File: config.mk
export PLATFORM = ihp-sg13g2
export DESIGN_NAME = tmu_texel_fetch_filter
export DESIGN_NICKNAME = d
export VERILOG_FILES = /design/src/rtl/tmu_texel_fetch_filter.sv
export SDC_FILE = /design/constraint.sdc
export NUM_CORES = 2
export LEC_CHECK = 0
export ABC_AREA = 0
export BUFFER_PORTS_ARGS = -buffer_cell sg13g2_buf_2
export CAP_MARGIN = 20
export CORE_AREA = 18 18 676 482
export DETAILED_ROUTE_END_ITERATION = 8
export DIE_AREA = 0 0 694 500
export PLACE_DENSITY = 0.73
export SLEW_MARGIN = 20
export SYNTH_ARGS = -nofsm -noshare
export SYNTH_HDL_FRONTEND = slang
export SYNTH_SLANG_ARGS = --single-unit
File: constraint.sdc
create_clock -name aclk -period 7.2 [get_ports aclk]
set_input_delay 0.72 -clock aclk [delete_from_list [all_inputs] [get_ports aclk]]
set_output_delay 0.72 -clock aclk [all_outputs]
set_load 0.02 [all_outputs]
File: src/rtl/tmu_texel_fetch_filter.sv
`default_nettype none
// ============================================================================
// Module      : tmu_texel_fetch_filter
// Description : Multi-beat texel-quad fetch over 1/2/4 memory read ports,
//               followed by a per-channel bilinear (or nearest) filter.
// Revision    : 1.0 - initial release
// ============================================================================
module tmu_texel_fetch_filter #(
    parameter int PIXEL_WIDTH     = 32,
    parameter int SUB_PIXEL_WIDTH = 8,
    parameter int ADDR_WIDTH      = 17,
    parameter int NUM_READ_PORTS  = 4,
    parameter int MEM_LATENCY     = 1,
    parameter int SUB_COORD_WIDTH = 8,
    parameter int USER_WIDTH      = 32
) (
    input  logic                                  aclk,
    input  logic                                  areset,
    input  logic                                  s_valid,
    output logic                                  s_ready,
    input  logic [4*ADDR_WIDTH-1:0]               s_texelAddr,
    input  logic [SUB_COORD_WIDTH-1:0]            s_subCoordS,
    input  logic [SUB_COORD_WIDTH-1:0]            s_subCoordT,
    input  logic                                  s_filterEnable,
    input  logic [USER_WIDTH-1:0]                 s_user,
    output logic [NUM_READ_PORTS*ADDR_WIDTH-1:0]  mem_addr,
    output logic [NUM_READ_PORTS-1:0]             mem_rden,
    input  logic [NUM_READ_PORTS*PIXEL_WIDTH-1:0] mem_rdata,
    output logic                                  m_valid,
    input  logic                                  m_ready,
    output logic [PIXEL_WIDTH-1:0]                m_texel,
    output logic [USER_WIDTH-1:0]                 m_user
);

    localparam int CHANNELS       = PIXEL_WIDTH / SUB_PIXEL_WIDTH;
    localparam int BEATS_BILINEAR = (NUM_READ_PORTS > 0) ? 4 / NUM_READ_PORTS : 1;
    localparam int IW             = SUB_PIXEL_WIDTH + SUB_COORD_WIDTH + 1;

    if (!(NUM_READ_PORTS == 1 || NUM_READ_PORTS == 2 || NUM_READ_PORTS == 4)) begin : g_bad_read_ports
        $error("NUM_READ_PORTS must be 1, 2 or 4");
    end
    if (MEM_LATENCY < 1) begin : g_bad_latency
        $error("MEM_LATENCY must be at least 1");
    end
    if (PIXEL_WIDTH % SUB_PIXEL_WIDTH != 0) begin : g_bad_pixel_width
        $error("PIXEL_WIDTH must be a multiple of SUB_PIXEL_WIDTH");
    end

    typedef enum logic [2:0] {
        ST_IDLE   = 3'd0,
        ST_ISSUE  = 3'd1,
        ST_WAIT   = 3'd2,
        ST_FILTER = 3'd3,
        ST_OUT    = 3'd4
    } state_t;

    state_t state, next_state;

    logic [ADDR_WIDTH-1:0]        addr_q [4];
    logic [PIXEL_WIDTH-1:0]       quad   [4];
    logic [SUB_COORD_WIDTH-1:0]   coord_s, coord_t;
    logic                         filter_en;
    logic [USER_WIDTH-1:0]        user_q;
    logic [1:0]                   beat;
    logic [1:0]                   last_beat;
    logic [MEM_LATENCY-1:0]       pipe_vld;
    logic [MEM_LATENCY-1:0][1:0]  pipe_beat;
    logic                         capture;
    logic [1:0]                   cap_beat;
    logic [PIXEL_WIDTH-1:0]       filtered;

    // Quad slot fetched by port p during beat b.
    function automatic logic [1:0] slot_of(input logic [1:0] b, input int p);
        return 2'(int'(b) * NUM_READ_PORTS + p);
    endfunction

    function automatic logic [SUB_PIXEL_WIDTH-1:0] lerp(
        input logic [SUB_PIXEL_WIDTH-1:0] a,
        input logic [SUB_PIXEL_WIDTH-1:0] b,
        input logic [SUB_COORD_WIDTH-1:0] f
    );
        logic [IW-1:0] full;
        logic [IW-1:0] sum;
        full = IW'(1) << SUB_COORD_WIDTH;
        sum  = IW'(a) * (full - IW'(f)) + IW'(b) * IW'(f);
        return sum[SUB_COORD_WIDTH +: SUB_PIXEL_WIDTH];
    endfunction

    assign last_beat = filter_en ? 2'(BEATS_BILINEAR - 1) : 2'd0;
    assign capture   = pipe_vld[MEM_LATENCY-1];
    assign cap_beat  = pipe_beat[MEM_LATENCY-1];

    always_ff @(posedge aclk or posedge areset) begin
        if (areset) begin
            state <= ST_IDLE;
        end else begin
            state <= next_state;
        end
    end

    always_comb begin
        next_state = state;
        s_ready    = (state == ST_IDLE) && !areset;
        m_valid    = (state == ST_OUT);
        mem_rden   = '0;
        mem_addr   = '0;
        case (state)
            ST_IDLE:   if (s_valid) next_state = ST_ISSUE;
            ST_ISSUE: begin
                for (int p = 0; p < NUM_READ_PORTS; p++) begin
                    if (filter_en || p == 0) begin
                        mem_rden[p]                       = 1'b1;
                        mem_addr[p*ADDR_WIDTH +: ADDR_WIDTH] = addr_q[slot_of(beat, p)];
                    end
                end
                if (beat == last_beat) next_state = ST_WAIT;
            end
            ST_WAIT:   if (capture && cap_beat == last_beat) next_state = ST_FILTER;
            ST_FILTER: next_state = ST_OUT;
            ST_OUT:    if (m_ready) next_state = ST_IDLE;
            default:   next_state = ST_IDLE;
        endcase
    end

    always_comb begin
        filtered = '0;
        for (int c = 0; c < CHANNELS; c++) begin
            filtered[c*SUB_PIXEL_WIDTH +: SUB_PIXEL_WIDTH] = lerp(
                lerp(quad[0][c*SUB_PIXEL_WIDTH +: SUB_PIXEL_WIDTH],
                     quad[1][c*SUB_PIXEL_WIDTH +: SUB_PIXEL_WIDTH], coord_s),
                lerp(quad[2][c*SUB_PIXEL_WIDTH +: SUB_PIXEL_WIDTH],
                     quad[3][c*SUB_PIXEL_WIDTH +: SUB_PIXEL_WIDTH], coord_s),
                coord_t);
        end
    end

    // The issue tracker tags each beat so returning data lands in its own slot;
    // clearing it on reset drops any reads still in flight.
    always_ff @(posedge aclk or posedge areset) begin
        if (areset) begin
            for (int i = 0; i < 4; i++) begin
                addr_q[i] <= '0;
                quad[i]   <= '0;
            end
            coord_s   <= '0;
            coord_t   <= '0;
            filter_en <= 1'b0;
            user_q    <= '0;
            beat      <= 2'd0;
            pipe_vld  <= '0;
            pipe_beat <= '0;
            m_texel   <= '0;
            m_user    <= '0;
        end else begin
            if (state == ST_IDLE && s_valid) begin
                for (int i = 0; i < 4; i++) begin
                    addr_q[i] <= s_texelAddr[i*ADDR_WIDTH +: ADDR_WIDTH];
                end
                coord_s   <= s_subCoordS;
                coord_t   <= s_subCoordT;
                filter_en <= s_filterEnable;
                user_q    <= s_user;
            end
            beat         <= (state == ST_ISSUE) ? beat + 2'd1 : 2'd0;
            pipe_vld[0]  <= (state == ST_ISSUE);
            pipe_beat[0] <= beat;
            for (int i = 1; i < MEM_LATENCY; i++) begin
                pipe_vld[i]  <= pipe_vld[i-1];
                pipe_beat[i] <= pipe_beat[i-1];
            end
            if (capture) begin
                for (int p = 0; p < NUM_READ_PORTS; p++) begin
                    if (filter_en || p == 0) begin
                        quad[slot_of(cap_beat, p)] <= mem_rdata[p*PIXEL_WIDTH +: PIXEL_WIDTH];
                    end
                end
            end
            if (state == ST_FILTER) begin
                m_texel <= filter_en ? filtered : quad[0];
                m_user  <= user_q;
            end
        end
    end

endmodule
`default_nettype wire

==> impl_metrics.json <==
{
  "end_kind": "register",
  "placed_cells": 15900,
  "taps": 0,
  "outcome": "finished, violations left",
  "yosys_warnings": 1,
  "htree_num_levels": 3,
  "fin_cells": 16445,
  "viasPerCell": 6.62,
  "syn-num-nets": 15388,
  "failed_checks": "fanout limit, setup timing",
  "maxSlewViolCount": 0,
  "critical_path_class": "reg -> reg",
  "finalCritPeriodShare_pct": 101,
  "drtIter0Drc": 9423,
  "yosysSeqAreaShare_pct": 9.35,
  "mostFrequentLayoutCell": "buf_1",
  "critPathArrivalTime_ns": 7.48,
  "die_w_microns": 694,
  "gp_congestion": 0.623,
  "slowest_delay_ns": 0.29,
  "ios": 387,
  "slew_headroom_pct": 64.8,
  "dieArea_sq_mm": 0.347,
  "setup_violations": 4,
  "drive_gt1_share_pct": 7.37,
  "netlist_instances": 15139,
  "fin_crit_ns": 7.29,
  "max_freq_mhz": 137,
  "grt_overflow": 0,
  "maxCapViolCount": 0,
  "cts_buffers": 49,
  "synth_area_leaders": "xnor2_1, dfrbpq_1, nand2_1, o21ai_1, buf_1",
  "syn2layout_area_growth_pct": 5.82,
  "fillers": 17983,
  "fin_nets": 16693,
  "cts_sinks": 317,
  "track_usage_pct": 16.7,
  "place_area_sq_mm": 0.168,
  "crit_fanout": 7,
  "hold_class": "reg -> reg",
  "crit_required_ns": 7.40,
  "antenna_found_initial": 1,
  "avgSynthCellArea_sq_um": 11.0,
  "synth_top_area_share_pct": 14.4,
  "ys_seq_elements": 317,
  "rows": 122,
  "critPathMostFrequentCell": "xnor2_1",
  "cts_root_buffer": "buf_16",
  "critPathSlowestCell": "or4_1",
  "drv_fanout": 1,
  "layout_common_cells": "buf_1, nand2_1, xnor2_1",
  "cts_tree": "done",
  "clock_latency_ns": 0.33,
  "syn-cell-area_sq_mm": 0.166,
  "die_y_microns": 500,
  "vias": 108830,
  "grt_pass1_vias": 98457,
  "postRouteAntennaNets": 0,
  "setup_ws_ns": -0.0867,
  "synth_area_leader_cell": "xnor2_1",
  "fin_area_sq_mm": 0.176,
  "grt_max_degree": 9,
  "grt_pass1_wl_mm": 693,
  "hpwl_mm": 399,
  "fin_worst_skew_ns": 0.0301,
  "initial_core_util_pct": 54.8,
  "drtPass1Iterations": 5,
  "clk_pin_slew_ns": 0.03,
  "hold_viol": 0,
  "rsz0062_at_grt": "yes",
  "wl_per_cell_microns": 29.3,
  "portBuffers": 386,
  "ys.flop_type": "dfrbpq_1",
  "finalWirelength_mm": 481,
  "clockBufferDepth": 3,
  "worstSetupStartpointType": "register",
  "tightest_slew_ns": 0.883,
  "drc": 0,
  "synth_cell_types": 41,
  "core_sq_mm": 0.303
}
==> per-stage QoR <==
step | hold WS, ns | worst slack (ns) | util [%] | setup TNS [ns]
6_report | 0.222 | -0.0867 | 57.9 | -0.165
5_1_grt | 0.232 | -0.330 | 57.9 | -4.26
4_1_cts | 0.225 | -0.00578 | 56.2 | -0.00720
3_5_place_dp | 0.217 | -0.114 | 55.3 | -0.838
3_3_place_gp | 0.213 | 0.0405 | 55.3 | 0
2_1_floorplan | 0.210 | 0.577 | - | 0
==> kinds of logic (layout without fill, tap and decap cells) <==
logic type                count (synthesis)  after routing  share of synthesized area (%)
AOI/OAI and AO/OA                      3492           3492                           21.1
muxes                                   434            434                           4.75
DFF                                     317            317                           9.35
other                                     0              1                              0
and+or+nand+nor                        6163           6163                           31.5
xor gates and xnor gates               2212           2212                           19.3
buffers and inverters                  2521           3826                           14.0
==> layout make-up <==
type                       instances  area (sq um)  share of cell area [%]
timing repair buffer            3314         27400                    15.6
clock buffer                      49          2220                    1.26
inverter                         461          2530                    1.44
clock inverter                     2          12.7                 0.00723
antenna                            1          5.44                 0.00310
multi-input combinational      12301        128000                    72.8
sequential                       317         15500                    8.85
==> metal layers <==
metal / up-vias / routed length, microns / track usage (%)
Metal1: 52745 / - / -
Metal2: 49335 / 193000 / 34.8
Metal3: 6270 / 231000 / 30.2
Metal4: 480 / 47000 / 1.33
Metal5: - / 9910 / 0.919
==> state kept, by name (all words and copies together) (netlist names) <==
name	count
quad	128
addr_q	68
m_texel	32
m_user	32
user_q	32
coord_s	8
coord_t	8
state	3
beat	2
cap_beat	2
capture	1
filter_en	1
==> worst max-delay path, delay by kind of cell (launching register included) <==
| family | cells | cell delay, ns |
|---|---|---|
| flops | 1 | 0.24 |
| buf+inv | 13 | 1.80 |
| compound gates | 12 | 1.29 |
| xor+xnor | 15 | 2.14 |
| simple gates | 12 | 1.69 |
==> worst paths after layout <==
check / startpoint / endpoint / slack, ns / depth (start not counted)
max reg2reg: coord_s[2] / m_texel[15] / -0.09 / 52
min: beat[1] / cap_beat[1] / 0.22 / 0
max: coord_s[2] / m_texel[15] / -0.09 / 52
min in group asynchronous: areset / m_user[5] / 0.89 / 3
max in group asynchronous: areset / quad[18] / 4.60 / 9
min reg2reg: beat[1] / cap_beat[1] / 0.22 / 0
==> synth_stat cells (10+ instances only) <==
cell         n
a21oi_1   1027
and2_1     511
nand2b_1   435
nor2_1    1166
nor3_1     309
nor4_1      94
buf_2      380
buf_8      175
inv_1      456
nand4_1    178
a221oi_1   234
or4_1       19
xor2_1     568
mux2_1     433
and3_1     116
nand2_1   2001
or3_1       68
a22oi_1    407
and4_1      54
nor4_2      10
buf_1     1320
nand3b_1    91
nor2b_1    316
dfrbpq_1   317
buf_4      154
or2_1      271
nand3_1    505
buf_16      30
xnor2_1   1644
a21o_1     348
o21ai_1   1468
==> timing repair <==
action | in CTS | in global routing
endpoints found under the setup margin | 12 | 31
pin swaps | 25 | 518
setup buffers | 24 | 473
hold buffers | 0 | 0
endpoints found under the hold margin | 0 | 0
gates cloned | 0 | 0
gates resized for setup | 17 | 404
Power is left out: the tool's default activity adds up to more than one toggle a clock period on the data nets, which glitch-free logic cannot reach.
